File: config.mk
export PLATFORM = ihp-sg13g2
export DESIGN_NAME = conv_krn3x3
export DESIGN_NICKNAME = d
export VERILOG_FILES = /design/src/rtl/conv_krn3x3.sv
export SDC_FILE = /design/constraint.sdc
export NUM_CORES = 1
export LEC_CHECK = 0
export ABC_AREA = 1
export ABC_CLOCK_PERIOD_IN_PS = 2800
export BUFFER_PORTS_ARGS = -buffer_cell sg13g2_buf_2
export CAP_MARGIN = 20
export CORE_MARGIN = 20
export CORE_UTILIZATION = 44
export DETAILED_ROUTE_END_ITERATION = 8
export HOLD_SLACK_MARGIN = 0.05
export PLACE_DENSITY = 0.7
export SLEW_MARGIN = 40
export SYNTH_ARGS = -nofsm -noshare
export SYNTH_HDL_FRONTEND = slang
export SYNTH_SLANG_ARGS = --single-unit
File: constraint.sdc
create_clock -name clk -period 2.8 [get_ports clk]
set_clock_uncertainty 0.15 [all_clocks]
set_input_delay 0.42 -clock clk [delete_from_list [all_inputs] [get_ports clk]]
set_output_delay 0.42 -clock clk [all_outputs]
set_load 0.03 [all_outputs]
File: src/rtl/conv_krn3x3.sv
// conv_krn3x3 -- streaming 3x3 convolution kernel.
//
// Takes one column of three vertically adjacent pixels per accepted beat,
// keeps a 3x3 window, and produces one filtered pixel for every window
// that holds three columns of the current line.
//
// Pipeline: window register -> row partial sums -> final add/shift/clamp.
// Latency from the window-completing beat to pixel_vld_o is 3 cycles.
//
// Ports:
//   clk          clock, rising edge
//   arst_n       asynchronous active-low reset
//   col_vld_i    column beat valid (no backpressure)
//   col_dat_i    column pixels, [0] = top (oldest row), [2] = bottom
//   col_eol_i    last column of the line (qualified by col_vld_i)
//   coef_i       9 signed 4-bit taps, index row*3+col, col 0 = oldest
//   pixel_vld_o  filtered pixel valid
//   pixel_dat_o  filtered pixel, clamped to the pixel range
//   pixel_eol_o  last filtered pixel of the line

package conv_pkg;
  typedef logic [7:0]        pixel_t;
  typedef logic signed [3:0] coef_t;
endpackage

module conv_krn3x3 #(
  parameter int unsigned SHIFT = 4
) (
  input  logic                    clk,
  input  logic                    arst_n,
  input  logic                    col_vld_i,
  input  conv_pkg::pixel_t [2:0]  col_dat_i,
  input  logic                    col_eol_i,
  input  conv_pkg::coef_t  [8:0]  coef_i,
  output logic                    pixel_vld_o,
  output conv_pkg::pixel_t        pixel_dat_o,
  output logic                    pixel_eol_o
);

  localparam int unsigned PIXEL_W = $bits(conv_pkg::pixel_t);
  localparam int unsigned SUM_W   = PIXEL_W + 9;
  localparam logic signed [SUM_W-1:0] PIX_MAX =
    {{(SUM_W-PIXEL_W){1'b0}}, {PIXEL_W{1'b1}}};

  typedef enum logic [1:0] {FILL0, FILL1, RUN} state_e;

  state_e state_q, state_d;
  logic   win_ok;

  // win_q[row][col], col 2 is the newest column
  conv_pkg::pixel_t [2:0][2:0] win_q;
  logic                        win_vld_q, win_eol_q;

  logic signed [SUM_W-1:0] rsum_q [3];
  logic signed [SUM_W-1:0] rsum_d [3];
  logic                    p_vld_q, p_eol_q;

  logic signed [SUM_W-1:0] total, shifted;
  conv_pkg::pixel_t        clamp;

  logic             out_vld_q, out_eol_q;
  conv_pkg::pixel_t out_dat_q;

  // Line-fill tracking; a window is complete on the third and later beats.
  always_comb begin
    state_d = state_q;
    win_ok  = 1'b0;
    if (col_vld_i) begin
      win_ok = (state_q == RUN);
      if (col_eol_i) begin
        state_d = FILL0;
      end else begin
        unique case (state_q)
          FILL0:   state_d = FILL1;
          FILL1:   state_d = RUN;
          default: state_d = RUN;
        endcase
      end
    end
  end

  always_ff @(posedge clk or negedge arst_n) begin
    if (!arst_n) begin
      state_q <= FILL0;
    end else begin
      state_q <= state_d;
    end
  end

  // Window shift register; bubbles leave it untouched.
  always_ff @(posedge clk or negedge arst_n) begin
    if (!arst_n) begin
      win_q     <= '0;
      win_vld_q <= 1'b0;
      win_eol_q <= 1'b0;
    end else begin
      win_vld_q <= win_ok;
      win_eol_q <= col_vld_i & col_eol_i;
      if (col_vld_i) begin
        for (int unsigned r = 0; r < 3; r++) begin
          win_q[2'(r)][0] <= win_q[2'(r)][1];
          win_q[2'(r)][1] <= win_q[2'(r)][2];
          win_q[2'(r)][2] <= col_dat_i[2'(r)];
        end
      end
    end
  end

  // Row partial sums: signed tap times zero-extended pixel.
  always_comb begin
    logic signed [SUM_W-1:0] cx, px;
    for (int unsigned r = 0; r < 3; r++) begin
      rsum_d[2'(r)] = '0;
      for (int unsigned c = 0; c < 3; c++) begin
        cx = {{(SUM_W-4){coef_i[4'(r*3+c)][3]}}, coef_i[4'(r*3+c)]};
        px = {{(SUM_W-PIXEL_W){1'b0}}, win_q[2'(r)][2'(c)]};
        rsum_d[2'(r)] = rsum_d[2'(r)] + cx * px;
      end
    end
  end

  always_ff @(posedge clk or negedge arst_n) begin
    if (!arst_n) begin
      for (int unsigned r = 0; r < 3; r++) rsum_q[2'(r)] <= '0;
      p_vld_q <= 1'b0;
      p_eol_q <= 1'b0;
    end else begin
      p_vld_q <= win_vld_q;
      p_eol_q <= win_eol_q & win_vld_q;
      if (win_vld_q) begin
        for (int unsigned r = 0; r < 3; r++) rsum_q[2'(r)] <= rsum_d[2'(r)];
      end
    end
  end

  // Final add, arithmetic shift, clamp to [0, 2^PIXEL_W-1].
  always_comb begin
    total   = rsum_q[0] + rsum_q[1] + rsum_q[2];
    shifted = total >>> SHIFT;
    if (shifted[SUM_W-1]) begin
      clamp = '0;
    end else if (shifted > PIX_MAX) begin
      clamp = '1;
    end else begin
      clamp = shifted[PIXEL_W-1:0];
    end
  end

  always_ff @(posedge clk or negedge arst_n) begin
    if (!arst_n) begin
      out_vld_q <= 1'b0;
      out_dat_q <= '0;
      out_eol_q <= 1'b0;
    end else begin
      out_vld_q <= p_vld_q;
      if (p_vld_q) begin
        out_dat_q <= clamp;
        out_eol_q <= p_eol_q;
      end
    end
  end

  assign pixel_vld_o = out_vld_q;
  assign pixel_dat_o = out_dat_q;
  assign pixel_eol_o = out_eol_q;

endmodule
File: ihp-sg13g2_excerpts/config.mk
# Excerpt of ihp-sg13g2/config.mk
# The design's config.mk overrides what is set with ?=.
export DONT_USE_CELLS += \
sg13g2_lgcp_1 \
sg13g2_sighold \
sg13g2_slgcp_1 \
sg13g2_dfrbp_2
export IO_PLACER_V ?= Metal2
export IO_PLACER_H ?= Metal3
export MIN_ROUTING_LAYER    ?= Metal2
export MAX_ROUTING_LAYER    ?= Metal5
File: ihp-sg13g2_excerpts/tech.lef
# Excerpt of ihp-sg13g2/lef/sg13g2_tech.lef
LAYER Metal2
  TYPE ROUTING ;
  DIRECTION VERTICAL ;
  PITCH 0.48 ;
  WIDTH 0.20 ;
END Metal2
LAYER Metal3
  TYPE ROUTING ;
  DIRECTION HORIZONTAL ;
  PITCH 0.42 ;
  WIDTH 0.20 ;
END Metal3
LAYER Metal4
  TYPE ROUTING ;
  DIRECTION VERTICAL ;
  PITCH 0.48 ;
  WIDTH 0.20 ;
END Metal4
LAYER Metal5
  TYPE ROUTING ;
  DIRECTION HORIZONTAL ;
  PITCH 0.42 ;
  WIDTH 0.20 ;
END Metal5
# Excerpt of ihp-sg13g2/lef/sg13g2_stdcell.lef
SITE CoreSite
  CLASS CORE ;
  SIZE 0.48 BY 3.78 ;
END CoreSite
File: ihp-sg13g2_excerpts/setRC.tcl
# Excerpt of ihp-sg13g2/setRC.tcl
# kohm/um and pF/um, for estimates until the routed wires are extracted.
set_layer_rc -layer Metal2 -resistance 2.53519E-03 -capacitance 1.69121E-04
set_layer_rc -layer Metal3 -resistance 1.54329E-03 -capacitance 1.82832E-04
set_layer_rc -layer Metal4 -resistance 6.31424E-04 -capacitance 1.66454E-04
set_layer_rc -layer Metal5 -resistance 6.84051E-04 -capacitance 8.57431E-05
set_wire_rc -signal -resistance 2.07259E-03 -capacitance 1.73072E-04
set_wire_rc -clock -resistance 2.48603E-03 -capacitance 1.44812E-04
File: ihp-sg13g2_excerpts/cells.lib
/* Excerpt of the cell library that the flow read, with its values unchanged. Cells: for some kinds
   of gate, the type with the most total area after synthesis of the first run. Some cells of the
   worst setup path after layout of the first run are included. Some of that path's arcs have their
   delay table, with only the index points near the path's slews and loads. Where several tables fit
   an arc's edges, the slowest sets its delay; tables that set no delay on this path are left out.
   Other cells, attributes and tables are omitted. */
/* ihp-sg13g2/lib/sg13g2_stdcell_typ_1p20V_25C.lib */
library (sg13g2_stdcell_typ_1p20V_25C) {
  delay_model : table_lookup;
  capacitive_load_unit (1,pf);
  leakage_power_unit : "1pW";
  time_unit : "1ns";
  voltage_unit : "1V";
  nom_temperature : 25;
  nom_voltage : 1.2;
  operating_conditions (sg13g2_stdcell_typ_1p20V_25C) {
    process : 1;
    temperature : 25;
    voltage : 1.2;
  }
  lu_table_template (TIMING_DELAY_7x7ds1) {
    variable_1 : input_net_transition;
    variable_2 : total_output_net_capacitance;
  }
  cell (sg13g2_a21oi_1) {
    area : 9.072;
    cell_leakage_power : 114.477;
    pin (Y) {
      direction : "output";
      function : "!((A1*A2)+B1)";
    }
    pin (A1) {
      direction : "input";
      capacitance : 0.00301392;
      rise_capacitance : 0.00298592;
      fall_capacitance : 0.00304192;
    }
    pin (A2) {
      direction : "input";
      capacitance : 0.00304949;
      rise_capacitance : 0.00309582;
      fall_capacitance : 0.00300316;
    }
    pin (B1) {
      direction : "input";
      capacitance : 0.00287829;
      rise_capacitance : 0.0029488;
      fall_capacitance : 0.00280779;
    }
  }
  cell (sg13g2_a21oi_2) {
    area : 14.5152;
    pin (Y) {
      direction : "output";
      function : "!((A1*A2)+B1)";
      timing () {
        related_pin : "B1";
        timing_sense : negative_unate;
        timing_type : combinational;
        when : "(A1 * !A2)";
        cell_rise (TIMING_DELAY_7x7ds1) {
          index_1 ("0.0186, 0.0966");
          index_2 ("0.001, 0.0468");
          values ( \
            "0.0401992, 0.177198", \
            "0.0660543, 0.212434" \
          );
        }
      }
    }
    pin (A1) {
      direction : "input";
      capacitance : 0.00581304;
      rise_capacitance : 0.00575811;
      fall_capacitance : 0.00586796;
    }
    pin (A2) {
      direction : "input";
      capacitance : 0.00608028;
      rise_capacitance : 0.00617136;
      fall_capacitance : 0.0059892;
    }
    pin (B1) {
      direction : "input";
      capacitance : 0.00564011;
      rise_capacitance : 0.00578165;
      fall_capacitance : 0.00549856;
    }
  }
  cell (sg13g2_buf_1) {
    area : 7.2576;
    pin (X) {
      direction : "output";
      function : "A";
      timing () {
        related_pin : "A";
        timing_sense : positive_unate;
        timing_type : combinational;
        cell_rise (TIMING_DELAY_7x7ds1) {
          index_1 ("0.0186, 0.0966, 0.174");
          index_2 ("0.001, 0.0234");
          values ( \
            "0.0497009, 0.115315", \
            "0.0829743, 0.149228", \
            "0.103788, 0.170779" \
          );
        }
      }
    }
    pin (A) {
      direction : "input";
      capacitance : 0.00226339;
      rise_capacitance : 0.00229273;
      fall_capacitance : 0.00223405;
    }
  }
  cell (sg13g2_dfrbpq_1) {
    area : 48.9888;
    cell_leakage_power : 510.516;
    pin (Q) {
      direction : "output";
      function : "IQ";
    }
    pin (CLK) {
      direction : "input";
      capacitance : 0.00276968;
      rise_capacitance : 0.00296935;
      fall_capacitance : 0.00253673;
    }
    pin (D) {
      direction : "input";
      capacitance : 0.00141962;
      rise_capacitance : 0.00140953;
      fall_capacitance : 0.00142972;
    }
    pin (RESET_B) {
      direction : "input";
      capacitance : 0.00508666;
      rise_capacitance : 0.00509659;
      fall_capacitance : 0.00507838;
    }
    ff (IQ,IQN) {
      clear : "RESET_B'";
      clocked_on : "CLK";
      next_state : "D";
    }
  }
  cell (sg13g2_dfrbpq_2) {
    area : 50.8032;
    pin (Q) {
      direction : "output";
      function : "IQ";
      timing () {
        related_pin : "CLK";
        timing_sense : non_unate;
        timing_type : rising_edge;
        cell_rise (TIMING_DELAY_7x7ds1) {
          index_1 ("0.0186, 0.0966, 0.174");
          index_2 ("0.001, 0.0468, 0.078");
          values ( \
            "0.167479, 0.239245, 0.282804", \
            "0.205028, 0.276785, 0.320311", \
            "0.230715, 0.302456, 0.345941" \
          );
        }
      }
    }
    pin (CLK) {
      direction : "input";
      capacitance : 0.00277906;
      rise_capacitance : 0.00297907;
      fall_capacitance : 0.00254571;
    }
    pin (D) {
      direction : "input";
      capacitance : 0.00142328;
      rise_capacitance : 0.00141333;
      fall_capacitance : 0.00143324;
    }
    pin (RESET_B) {
      direction : "input";
      capacitance : 0.00513072;
      rise_capacitance : 0.00514108;
      fall_capacitance : 0.00512209;
    }
    ff (IQ,IQN) {
      clear : "RESET_B'";
      clocked_on : "CLK";
      next_state : "D";
    }
  }
  cell (sg13g2_nand2_1) {
    area : 7.2576;
    cell_leakage_power : 81.2456;
    pin (Y) {
      direction : "output";
      function : "!(A*B)";
    }
    pin (A) {
      direction : "input";
      capacitance : 0.00288593;
      rise_capacitance : 0.00292764;
      fall_capacitance : 0.00284422;
    }
    pin (B) {
      direction : "input";
      capacitance : 0.00297812;
      rise_capacitance : 0.00309603;
      fall_capacitance : 0.0028602;
    }
  }
  cell (sg13g2_nand2_2) {
    area : 10.8864;
    pin (Y) {
      direction : "output";
      function : "!(A*B)";
      timing () {
        related_pin : "A";
        timing_sense : negative_unate;
        timing_type : combinational;
        cell_rise (TIMING_DELAY_7x7ds1) {
          index_1 ("0.0186, 0.0966, 0.174, 0.3294");
          index_2 ("0.001, 0.0468, 0.078");
          values ( \
            "0.0204448, 0.0866931, 0.130066", \
            "0.0389719, 0.129352, 0.17423", \
            "0.0479238, 0.162963, 0.213153", \
            "0.0586559, 0.215349, 0.278572" \
          );
        }
      }
    }
    pin (A) {
      direction : "input";
      capacitance : 0.00559162;
      rise_capacitance : 0.00568422;
      fall_capacitance : 0.00549903;
    }
    pin (B) {
      direction : "input";
      capacitance : 0.00571313;
      rise_capacitance : 0.00595231;
      fall_capacitance : 0.00547395;
    }
  }
  cell (sg13g2_nor2_1) {
    area : 7.2576;
    cell_leakage_power : 82.9235;
    pin (Y) {
      direction : "output";
      function : "!(A+B)";
      timing () {
        related_pin : "B";
        timing_sense : negative_unate;
        timing_type : combinational;
        cell_fall (TIMING_DELAY_7x7ds1) {
          index_1 ("0.0186, 0.0966");
          index_2 ("0.001, 0.0234, 0.039");
          values ( \
            "0.0219387, 0.0737406, 0.108211", \
            "0.0431965, 0.119781, 0.157191" \
          );
        }
      }
    }
    pin (A) {
      direction : "input";
      capacitance : 0.00304068;
      rise_capacitance : 0.00301218;
      fall_capacitance : 0.00306918;
    }
    pin (B) {
      direction : "input";
      capacitance : 0.00291906;
      rise_capacitance : 0.00299277;
      fall_capacitance : 0.00284534;
    }
  }
  cell (sg13g2_xnor2_1) {
    area : 14.5152;
    cell_leakage_power : 194.767;
    pin (Y) {
      direction : "output";
      function : "!(A^B)";
    }
    pin (A) {
      direction : "input";
      capacitance : 0.00562179;
      rise_capacitance : 0.00565498;
      fall_capacitance : 0.0055886;
    }
    pin (B) {
      direction : "input";
      capacitance : 0.00508831;
      rise_capacitance : 0.00510961;
      fall_capacitance : 0.00506701;
    }
  }
}
# ---- Cells and area after synthesis of the first run, for the excerpt's cell types
# cell_type n total_area_um2
set synth_cell_usage {}
lappend synth_cell_usage {dfrbpq_1 130 6368.5}
lappend synth_cell_usage {xnor2_1 354 5138.4}
lappend synth_cell_usage {nand2_1 492 3570.7}
lappend synth_cell_usage {a21oi_1 223 2023.1}
lappend synth_cell_usage {nor2_1 264 1916.0}
lappend synth_cell_usage {nand2_2 134 1458.8}
lappend synth_cell_usage {buf_1 54 391.9}
lappend synth_cell_usage {a21oi_2 7 101.6}
lappend synth_cell_usage {{other types (26)} 1088 11468.4}
lappend synth_cell_usage {total 2746 32437.4}

# ---- Slew, load and delay along the final worst setup path of the first run
# Loads are pin plus wire capacitance. Wire resistance can move a delay away from a plain table lookup.
dict set report layout_launch {
  path_kind {reg-to-reg}
  launch_clock_arrival_ns 0.3797
}
# cell_type pins edge_in_out wire_delay_in_ns in_slew_ns fanout load_pF cell_delay_ns out_arrival_ns
set layout_arcs {}
lappend layout_arcs {dfrbpq_2 {CLK -> Q} {rise -> rise} 0.0000 0.0234 3 0.0223 0.2030 0.5828}
lappend layout_arcs {buf_8 {A -> X} {rise -> rise} 0.0002 0.0571 2 0.0108 0.0784 0.6614}
lappend layout_arcs {nand2_2 {A -> Y} {rise -> fall} 0.0001 0.0208 2 0.0095 0.0472 0.7087}
lappend layout_arcs {xnor2_1 {A -> Y} {fall -> rise} 0.0000 0.0490 2 0.0103 0.1208 0.8295}
lappend layout_arcs {buf_1 {A -> X} {rise -> rise} 0.0002 0.1138 1 0.0083 0.1092 0.9389}
lappend layout_arcs {xnor2_1 {B -> Y} {rise -> rise} 0.0001 0.0452 2 0.0230 0.1895 1.1285}
lappend layout_arcs {nand3_1 {C -> Y} {rise -> fall} 0.0007 0.2120 2 0.0139 0.1952 1.3244}
lappend layout_arcs {nand2_2 {A -> Y} {fall -> rise} 0.0002 0.1469 3 0.0108 0.0675 1.3921}
lappend layout_arcs {buf_1 {A -> X} {rise -> rise} 0.0000 0.0530 1 0.0055 0.0776 1.4697}
lappend layout_arcs {nor2_1 {B -> Y} {rise -> fall} 0.0001 0.0327 1 0.0065 0.0397 1.5095}
lappend layout_arcs {a21oi_2 {B1 -> Y} {fall -> rise} 0.0001 0.0391 4 0.0196 0.1036 1.6131}
lappend layout_arcs {nand3_1 {C -> Y} {rise -> fall} 0.0003 0.1054 2 0.0079 0.1287 1.7421}
lappend layout_arcs {{[... 14 more ...]} - - - - - - - -}
lappend layout_arcs {nand2_2 {A -> Y} {fall -> rise} 0.0001 0.0463 2 0.0100 0.0418 2.7786}
lappend layout_arcs {nand2_2 {A -> Y} {rise -> fall} 0.0001 0.0383 1 0.0078 0.0487 2.8274}
lappend layout_arcs {nand2_2 {A -> Y} {fall -> rise} 0.0001 0.0434 2 0.0109 0.0423 2.8698}
lappend layout_arcs {nand2_2 {A -> Y} {rise -> fall} 0.0001 0.0394 1 0.0074 0.0482 2.9180}
lappend layout_arcs {nand2_2 {A -> Y} {fall -> rise} 0.0001 0.0447 2 0.0090 0.0396 2.9577}
lappend layout_arcs {nand2_2 {A -> Y} {rise -> fall} 0.0000 0.0363 2 0.0095 0.0521 3.0098}
lappend layout_arcs {nand3_1 {A -> Y} {fall -> rise} 0.0001 0.0497 2 0.0083 0.0583 3.0681}
lappend layout_arcs {buf_2 {A -> X} {rise -> rise} 0.0001 0.0572 1 0.0076 0.0847 3.1529}
lappend layout_arcs {nand2_2 {A -> Y} {rise -> fall} 0.0001 0.0285 1 0.0109 0.0527 3.2057}
lappend layout_arcs {nand2_2 {A -> Y} {fall -> rise} 0.0002 0.0489 1 0.0048 0.0338 3.2397}
lappend layout_arcs {nand3_1 {A -> Y} {rise -> fall} 0.0000 0.0295 1 0.0063 0.0802 3.3200}
lappend layout_arcs {nand2_2 {A -> Y} {fall -> rise} 0.0001 0.0781 1 0.0026 0.0375 3.3575}
dict set report layout_path_end {
  arrival_ns 3.3576
  required_ns 2.9155
  setup_slack_ns -0.4421
}

==> flow_metrics.env, run 1 <==
export IMPL_crit_path_max_fanout=4
export IMPL_coreArea_um2=72800
export IMPL_antenna_found_initial=0
export IMPL_postLayoutSetupSlackWorst_ps=-442
export IMPL_synthXorXnorAreaFrac=0.256
export IMPL_synth_common_cells="nand2_1, xnor2_1, nor2_1, inv_1, a21oi_1"
export IMPL_globalRouteOverflowTotal=0
export IMPL_start_kind="flip-flop"
export IMPL_synth_fp_nets=2810
export IMPL_synth_comb_area_leader="simple AND/OR/NAND/NOR gates"
export IMPL_finalCritPeriodShare=1.16
export IMPL_drtIter0Drc=921
export IMPL_nWellTaps=0
export IMPL_yosys_top_cells_area="dfrbpq_1, xnor2_1, nand2_1, xor2_1, a21oi_1"
export IMPL_relSlewSlack=0.895
export IMPL_diodes=0
export IMPL_crit_path_start="win_q[11]"
export IMPL_rrSetupSlack_ps=-440
export IMPL_status="complete, but fails checks"
export IMPL_crit_required_ps=2920
export IMPL_hold_viol=0
export IMPL_hp_class="in2reg"
export IMPL_drive_gt1_frac=0.120
export IMPL_syn_inst=2746
export IMPL_slew_violations=0
export IMPL_finalSetupViolations=20
export IMPL_cts_buffer_depth=3
export IMPL_wire_per_inst_um=18.0
export IMPL_rows=71
export IMPL_cpLargestDelayFamily="simple AND/OR/NAND/NOR gates"
export IMPL_drt_pre_antenna_iters=4
export IMPL_r2r_cells=37
export IMPL_r2r_start="win_q[11]"
export IMPL_violations="fanout limit, setup timing"
export IMPL_clk_pin_slew_ps=30
export IMPL_cts_root_buf="buf_8"
export IMPL_grt_pass1_vias=19000
export IMPL_crit_path_frequent_cell="nand2_2"
export IMPL_track_usage=0.0930
export IMPL_critPathKind="reg2reg"
export IMPL_place_hpwl_mm=57.8
export IMPL_crit_buf_inv=4
export IMPL_drc=0
export IMPL_finish_utilization=0.574
export IMPL_start_util=0.446
export IMPL_synth_compound_area_share=0.104
export IMPL_die_y_um=312
export IMPL_cts_max_level=5
export IMPL_synth_flop_cell="dfrbpq_1"
export IMPL_postRouteAntennaNets=0
export IMPL_netlist_area_um2=32400
export IMPL_boundaryPins=74
export IMPL_worst_slew_pin_slew_ps=262
export IMPL_cap_violations=0
export IMPL_min_from="col_vld_i"
export IMPL_critPathSlowestCell="dfrbpq_2"
export IMPL_num_vias=19800
export IMPL_clock_fmax_mhz=308
export IMPL_synth_area_leader_cell="dfrbpq_1"
export IMPL_synth_seq_cells=130
export IMPL_synth_top_area_frac=0.196
export IMPL_clk_latency_ps=390
export IMPL_drv_fanout=1
export IMPL_crit_path_end_kind="flip-flop"
export IMPL_wl_mm=70.1
export IMPL_viasPerCell=5.08
export IMPL_grt_pass1_wl_mm=112
export IMPL_r2r_end="rsum_q[46]"
export IMPL_final_nets=3971
export IMPL_rsz0062_at_grt="yes"
export IMPL_routabilityCongestion=0.494
export IMPL_dieArea_um2=97000
export IMPL_hold_path_endpoint="win_q[40]"
export IMPL_yosys_area_share_simple=0.319
export IMPL_yosys_mux_area_fraction=0.00615
export IMPL_syn2layout_area_growth_pct=28.8
export IMPL_cp_arrival_ps=3360
export IMPL_seq_area_frac_synth=0.196
export IMPL_cpPeakStageDelay_ps=200
export IMPL_yosysMostFrequentCell="nand2_1"
export IMPL_cts_tree="built"
export IMPL_dp_slack_ps=-688
export IMPL_grt_start_max_net_pins=17
export IMPL_synth_area_per_cell_um2=11.8
export IMPL_fin_crit_ps=3240
export IMPL_ys_types=34
export IMPL_die_w_um=312
export IMPL_min_delay_path_depth=2
export IMPL_clock_sinks=130
export IMPL_ys_warn_count=1
export IMPL_io_buffers=73
export IMPL_cts_buffers_inserted=49
flip-flops by register name (all words and copies together) (netlist names):
name	flops
state_q	2
p_eol_q	1
pixel_dat_o	8
pixel_eol_o	1
win_vld_q	1
p_vld_q	1
rsum_q	42
win_q	72
win_eol_q	1
pixel_vld_o	1
cell families after synthesis:
group | Yosys count
buffers and inverters | 423
multiplexers | 11
XOR/XNOR | 571
AO/OA/AOI/OAI | 355
AND/OR/NAND/NOR | 1256
flip-flops | 130
stage by stage:
stage / std cells / cell area (um2) / setup TNS [ps] / hold WS, ps
finish: 3907 / 41800 / -5090 / 136
detailed placement: 3718 / 38600 / -12460 / 133
global route: 3907 / 41800 / -12650 / 102
floorplan: 2746 / 32500 / -3000 / 41.1
CTS: 3869 / 41200 / -4170 / 64.9
global placement: 3718 / 38600 / -8500 / 131
cells in the final DEF, fill, tap and decap left out, types with 2 or more instances in the layout:
master,count
buf_2,123
buf_1,1088
inv_2,18
xor2_1,217
and2_1,49
xnor2_1,354
mux2_1,11
a21oi_2,22
nand2b_2,8
and3_1,4
nor3_1,22
dlygate4sd3_1,25
inv_4,2
nor2b_1,87
and2_2,2
nor2_2,15
buf_16,16
buf_4,5
inv_1,262
nand3_1,106
nand2_1,437
or2_1,4
nor2_1,253
a21o_1,27
a22oi_1,11
inv_8,6
dfrbpq_2,21
nand2b_1,73
o21ai_1,86
a21oi_1,208
nand2_2,189
nor4_1,2
dfrbpq_1,109
nand3b_1,4
buf_8,39
layer usage:
| metal | vias up | GRT usage | wire [um] |
|---|---|---|---|
| Metal5 | - | 0 | 17 |
| Metal4 | 2 | 0.00140 | 3260 |
| Metal3 | 569 | 0.140 | 28100 |
| Metal2 | 8417 | 0.241 | 38700 |
| Metal1 | 10900 | - | - |
timing repair:
item / in CTS / in global routing
hold buffers: 19 / 6
gates resized for setup: 37 / 75
endpoints found under the setup margin: 26 / 38
setup buffers: 86 / 52
endpoints found under the hold margin: 21 / 6
pin swaps: 78 / 135
area by class of cell:
cell class / count / area, um2
fillers: 4180 / 31000
multi-input cells: 2193 / 22500
repair buffers: 1247 / 9630
flip-flops and latches: 130 / 6410
inverters: 286 / 1680
clock buffers: 49 / 1500
clock inverters: 2 / 10.9
worst max path at each step:
| stage | endpoint | slack, ps | cells after the start |
|---|---|---|---|
| after floorplan | rsum_q[12] | -290 | 28 |
| after global placement | rsum_q[12] | -550 | 23 |
| after detailed placement | rsum_q[49] | -690 | 34 |
| after CTS | rsum_q[49] | -340 | 36 |
| after global routing | rsum_q[46] | -750 | 37 |
| final | rsum_q[46] | -440 | 37 |
Power of run 1 is not shown: default switching activity piles up to over one toggle a cycle in this logic, so the estimate is an artifact.
==> inputs of run 2 (changes only) <==
- ABC_AREA: 1 -> default
==> flow_metrics.env, run 2 <==
export IMPL_status="complete, but fails checks"
export IMPL_violations="fanout limit, setup timing"
export IMPL_clock_fmax_mhz=302
export IMPL_fin_crit_ps=3310
export IMPL_cpPeakStageDelay_ps=210
export IMPL_track_usage=0.0993
export IMPL_die_y_um=335
export IMPL_yosys_top_cells_area="dfrbpq_1, xnor2_1, nand2_1, o21ai_1, xor2_1"
export IMPL_p_sw_mw=11.7
export IMPL_postRouteAntennaNets=0
export IMPL_clk_latency_ps=300
export IMPL_seqPwrFrac=0.131
export IMPL_synth_fp_nets=3295
export IMPL_cp_arrival_ps=3340
export IMPL_final_common_cell="buf_1"
export IMPL_yosysMostFrequentCell="nand2_1"
export IMPL_syn_inst=3231
export IMPL_wl_mm=87.9
export IMPL_drtIter0Drc=1433
export IMPL_globalRouteOverflowTotal=0
export IMPL_coreArea_um2=85800
export IMPL_cts_buffers_inserted=49
export IMPL_drv_fanout=1
export IMPL_crit_path_end_kind="flip-flop"
export IMPL_largest_reg_flops=72
export IMPL_clock_sinks=130
export IMPL_drt_pre_antenna_iters=5
export IMPL_synth_area_per_cell_um2=11.8
export IMPL_finalCritPeriodShare=1.18
export IMPL_drive_gt1_frac=0.120
export IMPL_vdd_drop_max_uv=31600
export IMPL_p_int_mw=15.4
export IMPL_critPathKind="reg2reg"
export IMPL_tns_ps=-10690
export IMPL_crit_path_max_fanout=5
export IMPL_netlist_area_um2=38300
export IMPL_rsz0062_at_grt="yes"
export IMPL_cap_violations=0
export IMPL_routabilityCongestion=0.478
export IMPL_grt_pass1_wl_mm=139
export IMPL_cellPowerDensity_nw_per_um2=541
export IMPL_crit_required_ps=2830
export IMPL_grt_pass1_vias=23600
export IMPL_p_sw_frac=0.432
export IMPL_cts_buffer_depth=3
export IMPL_layout_common_cells="buf_1, xnor2_1, nand2_1"
export IMPL_cts_max_level=5
export IMPL_seq_area_frac_synth=0.166
export IMPL_syn2layout_area_growth_pct=30.8
export IMPL_dieArea_um2=112000
export IMPL_rrSetupSlack_ps=-510
export IMPL_ys_types=40
export IMPL_final_nets=4570
export IMPL_slew_violations=0
export IMPL_relSlewSlack=0.883
export IMPL_wire_per_inst_um=19.5
export IMPL_num_vias=24900
export IMPL_die_w_um=335
export IMPL_boundaryPins=74
export IMPL_p_leak_nw=2540
export IMPL_synth_flop_cell="dfrbpq_1"
export IMPL_viasPerCell=5.53
export IMPL_ys_warn_count=1
export IMPL_start_util=0.446
export IMPL_cts_root_buf="buf_16"
export IMPL_clockPowerShare=0.128
export IMPL_final_cells=4506
export IMPL_finalSetupViolations=32
export IMPL_synth_top_area_frac=0.166
export IMPL_postLayoutSetupSlackWorst_ps=-512
export IMPL_hp_class="reg2reg"
export IMPL_drc=0
export IMPL_antenna_found_initial=0
export IMPL_critPathSlowestCell="nor4_2"
export IMPL_start_kind="flip-flop"
export IMPL_hold_viol=0
export IMPL_synth_common_cells="nand2_1, xnor2_1, o21ai_1, nor2_1, a21oi_1"
export IMPL_cts_tree="built"
export IMPL_dp_cells=4296
export IMPL_grt_start_max_net_pins=17
export IMPL_rows=77
export IMPL_holdBufCountCts=0
export IMPL_combPwrFrac=0.742
export IMPL_diodes=0
export IMPL_clk_pin_slew_ps=20
export IMPL_regMostFlops="win_q"
export IMPL_worst_slew_pin_slew_ps=295
export IMPL_place_hpwl_mm=69.2
export IMPL_synth_seq_cells=130
export IMPL_nWellTaps=0
export IMPL_synth_area_leader_cell="dfrbpq_1"
export IMPL_io_buffers=73
## run 2: cell type report
class	count	area, um2
fillers	4873	35700
clock buffers	49	2220
clock inverters	2	10.9
flip-flops and latches	130	6420
multi-input cells	2662	28700
inverters	107	588
repair buffers	1556	12200
## run 2: power by group through the flow
stage / sequential, mW / combinational, mW / clock [mW]
after floorplan: 3.36 / 13.1 / 0
after global placement: 3.53 / 17.6 / 0
after detailed placement: 3.54 / 18.0 / 0
after CTS: 3.54 / 19.0 / 3.48
after global routing: 3.61 / 22.2 / 3.58
final: 3.55 / 20.1 / 3.46
## run 2: repair_timing
action | CTS | global route
endpoints found under the setup margin | 32 | 38
gates cloned | 0 | 0
gates resized for setup | 90 | 121
setup buffers | 108 | 160
pin swaps | 156 | 181
## run 2: worst paths after layout
kind,from,endpoint,depth (start not counted)
min in group asynchronous,arst_n,pixel_eol_o,1
max in group asynchronous,arst_n,pixel_dat_o[7],4
hold / removal,pixel_dat_o[2],pixel_dat_o[2],2
hold reg to reg,pixel_dat_o[2],pixel_dat_o[2],2
setup reg to reg,win_q[64],rsum_q[12],27
setup / recovery,win_q[64],rsum_q[12],27
## run 2: logic make-up after synthesis
family          Yosys count  synth area share
compound gates          717             0.189
xor+xnor                529             0.201
buf+inv                 439             0.101
flops                   130             0.166
mux                     104            0.0494
simple gates           1312             0.293
## run 2: worst max-delay path, delay by kind of cell (launching register included)
kind | cells | cell delay, ps
and+or+nand+nor | 8 | 860
AOI/OAI and AO/OA | 8 | 780
muxes | 1 | 100
xor gates and xnor gates | 3 | 370
buffers and inverters | 7 | 710
DFF | 1 | 190
## run 2: metrics by stage
step / hold slack (ps) / worst slack [ps] / power (mW) / utilization / area [um2]
4_1_cts: 92.1 / -534 / 26.0 / 0.573 / 49200
6_report: 136 / -512 / 27.1 / 0.584 / 50100
3_5_place_dp: 133 / -766 / 21.6 / 0.535 / 45900
2_1_floorplan: 41.1 / -694 / 16.4 / - / 38700
3_3_place_gp: 123 / -671 / 21.1 / 0.535 / 45900
5_1_grt: 101 / -752 / 29.4 / 0.584 / 50100
## run 2: per-layer routing
layer | vias up | wire length (um) | GRT usage
Metal5 | - | 0 | 0
Metal4 | 0 | 4730 | 0.00209
Metal3 | 759 | 35700 | 0.151
Metal2 | 10800 | 47400 | 0.255
Metal1 | 13300 | - | -
Power figures use the tool's default switching activity.
==> inputs of run 3 (changes only) <==
- ABC_CLOCK_PERIOD_IN_PS: 2800 -> 3200
- PLACE_DENSITY: 0.7 -> 0.67
- clock period: 2.8 -> 3.2 ns (I/O delays scaled with it)
==> flow_metrics.env, run 3 (synthesis results as in run 2) <==
export IMPL_dieArea_um2=112000
export IMPL_place_hpwl_mm=68.8
export IMPL_grt_pass1_vias=23000
export IMPL_rsz0062_at_grt="yes"
export IMPL_clk_latency_ps=310
export IMPL_final_common_cell="buf_1"
export IMPL_regMostFlops="win_q"
export IMPL_p_leak_nw=2600
export IMPL_die_w_um=335
export IMPL_slew_violations=0
export IMPL_clock_fmax_mhz=292
export IMPL_cellPowerDensity_nw_per_um2=470
export IMPL_globalRouteOverflowTotal=0
export IMPL_holdBufCountCts=0
export IMPL_r2r_start="win_q[58]"
export IMPL_vdd_drop_max_uv=24800
export IMPL_nWellTaps=0
export IMPL_rrSetupSlack_ps=-160
export IMPL_relSlewSlack=0.868
export IMPL_cts_max_level=5
export IMPL_rows=77
export IMPL_wire_per_inst_um=20.0
export IMPL_critPathSlowestCell="a221oi_1"
export IMPL_dr_wl_metal4_mm=3.55
export IMPL_hp_class="reg2reg"
export IMPL_track_usage=0.0982
export IMPL_r2r_cells=23
export IMPL_cpPeakStageDelay_ps=220
export IMPL_placed_area_um2=44500
export IMPL_cts_buffer_depth=3
export IMPL_cts_root_buf="buf_16"
export IMPL_finalInstanceArea_um2=48500
export IMPL_clock_sinks=130
export IMPL_status="complete, but fails checks"
export IMPL_drv_fanout=1
export IMPL_hold_viol=0
export IMPL_drc=0
export IMPL_start_util=0.446
export IMPL_drt_pre_antenna_iters=5
export IMPL_cts_tree="built"
export IMPL_antenna_found_initial=0
export IMPL_r2r_end="rsum_q[15]"
export IMPL_cp_endpoint="rsum_q[15]"
export IMPL_drtIter0Drc=1231
export IMPL_grt_pass1_wl_mm=136
export IMPL_crit_path_start="coef_i[28]"
export IMPL_wl_metal2_mm=46.7
export IMPL_finalCritPeriodShare=1.07
export IMPL_tns_ps=-1490
export IMPL_num_vias=24000
export IMPL_boundaryPins=74
export IMPL_worst_slew_pin_slew_ps=332
export IMPL_wl_metal3_mm=35.8
export IMPL_crit_required_ps=3220
export IMPL_viasPerCell=5.57
export IMPL_start_kind="input port"
export IMPL_crit_chain="buf_2 -> buf_1 -> buf_1 -> nand2b_1 -> mux2_1 -> o21ai_1 -> nor4_2 -> xor2_1 -> xnor2_1 -> buf_2 -> mux2_2 -> and4_2 -> nor3_1 -> a221oi_1 -> a221oi_1 -> and3_1 -> o21ai_1 -> a21oi_2 -> o21ai_1 -> buf_1 -> a21oi_2 -> nor2_2 -> o21ai_1 -> a21o_1"
export IMPL_crit_path_frequent_cell="o21ai_1"
export IMPL_wl_mm=86.1
export IMPL_diodes=0
export IMPL_cts_buffers_inserted=49
export IMPL_coreArea_um2=85800
export IMPL_layout_common_cells="buf_1, xnor2_1, nand2_1"
export IMPL_postLayoutSetupSlackWorst_ps=-219
export IMPL_cap_violations=0
export IMPL_die_y_um=335
export IMPL_routabilityCongestion=0.470
export IMPL_crit_path_end_kind="flip-flop"
export IMPL_clk_pin_slew_ps=20
export IMPL_grt_start_max_net_pins=17
export IMPL_io_buffers=73
export IMPL_fin_crit_ps=3420
export IMPL_postRouteAntennaNets=0
export IMPL_critPathKind="in2reg"
export IMPL_violations="fanout limit, setup timing"
export IMPL_drive_gt1_frac=0.109
export IMPL_finalSetupViolations=19
export IMPL_syn2layout_area_growth_pct=26.8
export IMPL_final_nets=4377
export IMPL_cp_arrival_ps=3440
export IMPL_largest_reg_flops=72
export IMPL_crit_path_max_fanout=5
-- run 3: cell types whose count changed in the layout (fill, tap and decap cells not counted), moves of 6 or more --
cell | previous run | this run
buf_2 | 243 | 200
a21oi_2 | 43 | 36
nor2_2 | 23 | 16
buf_1 | 1279 | 1131
a21oi_1 | 160 | 167
nor2_1 | 234 | 241
nand2_2 | 55 | 48
nand2_1 | 383 | 390
nand2b_1 | 114 | 108
nand2b_2 | 5 | 11
-- run 3: power breakdown --
part	switching [mW]	internal (mW)
Sequential	0.331	2.81
Clock	0.798	2.22
Combinational	8.73	7.90
-- run 3: metal layers --
metal / global-route usage / up-vias / part of all wire
Metal1: - / 12900 / -
Metal2: 0.248 / 10500 / 0.54
Metal3: 0.153 / 628 / 0.42
Metal4: 0.000759 / 10 / 0.041
Metal5: 0 / - / 0.00070
-- run 3: worst min path at each step --
stage                  startpoint   endpoint  slack, ps  cells after the start
finish                  win_eol_q    p_eol_q        120                      1
global route        col_dat_i[19]  win_q[67]         90                      3
CTS                 col_dat_i[19]  win_q[67]         80                      3
detailed placement      win_eol_q    p_eol_q        120                      1
global placement        win_eol_q    p_eol_q        120                      1
floorplan               win_vld_q    p_vld_q         40                      0
-- run 3: worst max-delay path: cells and delay by family --
family / cells / cell delay (ps)
muxes: 2 / 300
buffers and inverters: 5 / 550
AOI/OAI and AO/OA: 9 / 1040
xor gates and xnor gates: 2 / 270
and+or+nand+nor: 6 / 770
-- run 3: through the flow --
step                cells  power, mW  setup slack, ps   util  hold slack (ps)
finish               4313       22.8             -219  0.566              124
global route         4313       24.8             -462  0.566             85.5
CTS                  4242       22.0             -180  0.554             78.1
detailed placement   4121       18.4             -578  0.519              124
global placement     4121       18.1             -448  0.519              120
floorplan            3231       14.2             -357      -             41.1
-- run 3: area by class of cell --
| class | instances | area (um2) |
|---|---|---|
| Fill cell | 5070 | 37300 |
| Inverter | 107 | 586 |
| Timing Repair Buffer | 1363 | 10700 |
| Sequential cell | 130 | 6410 |
| Clock buffer | 49 | 2220 |
| Clock inverter | 2 | 10.9 |
| Multi-Input combinational cell | 2662 | 28600 |
-- run 3: repair_timing --
action	CTS	global route
setup buffers	70	86
pin swaps	99	179
resized for setup	58	126
hold endpoints to repair	0	0
endpoints found under the setup margin	20	29
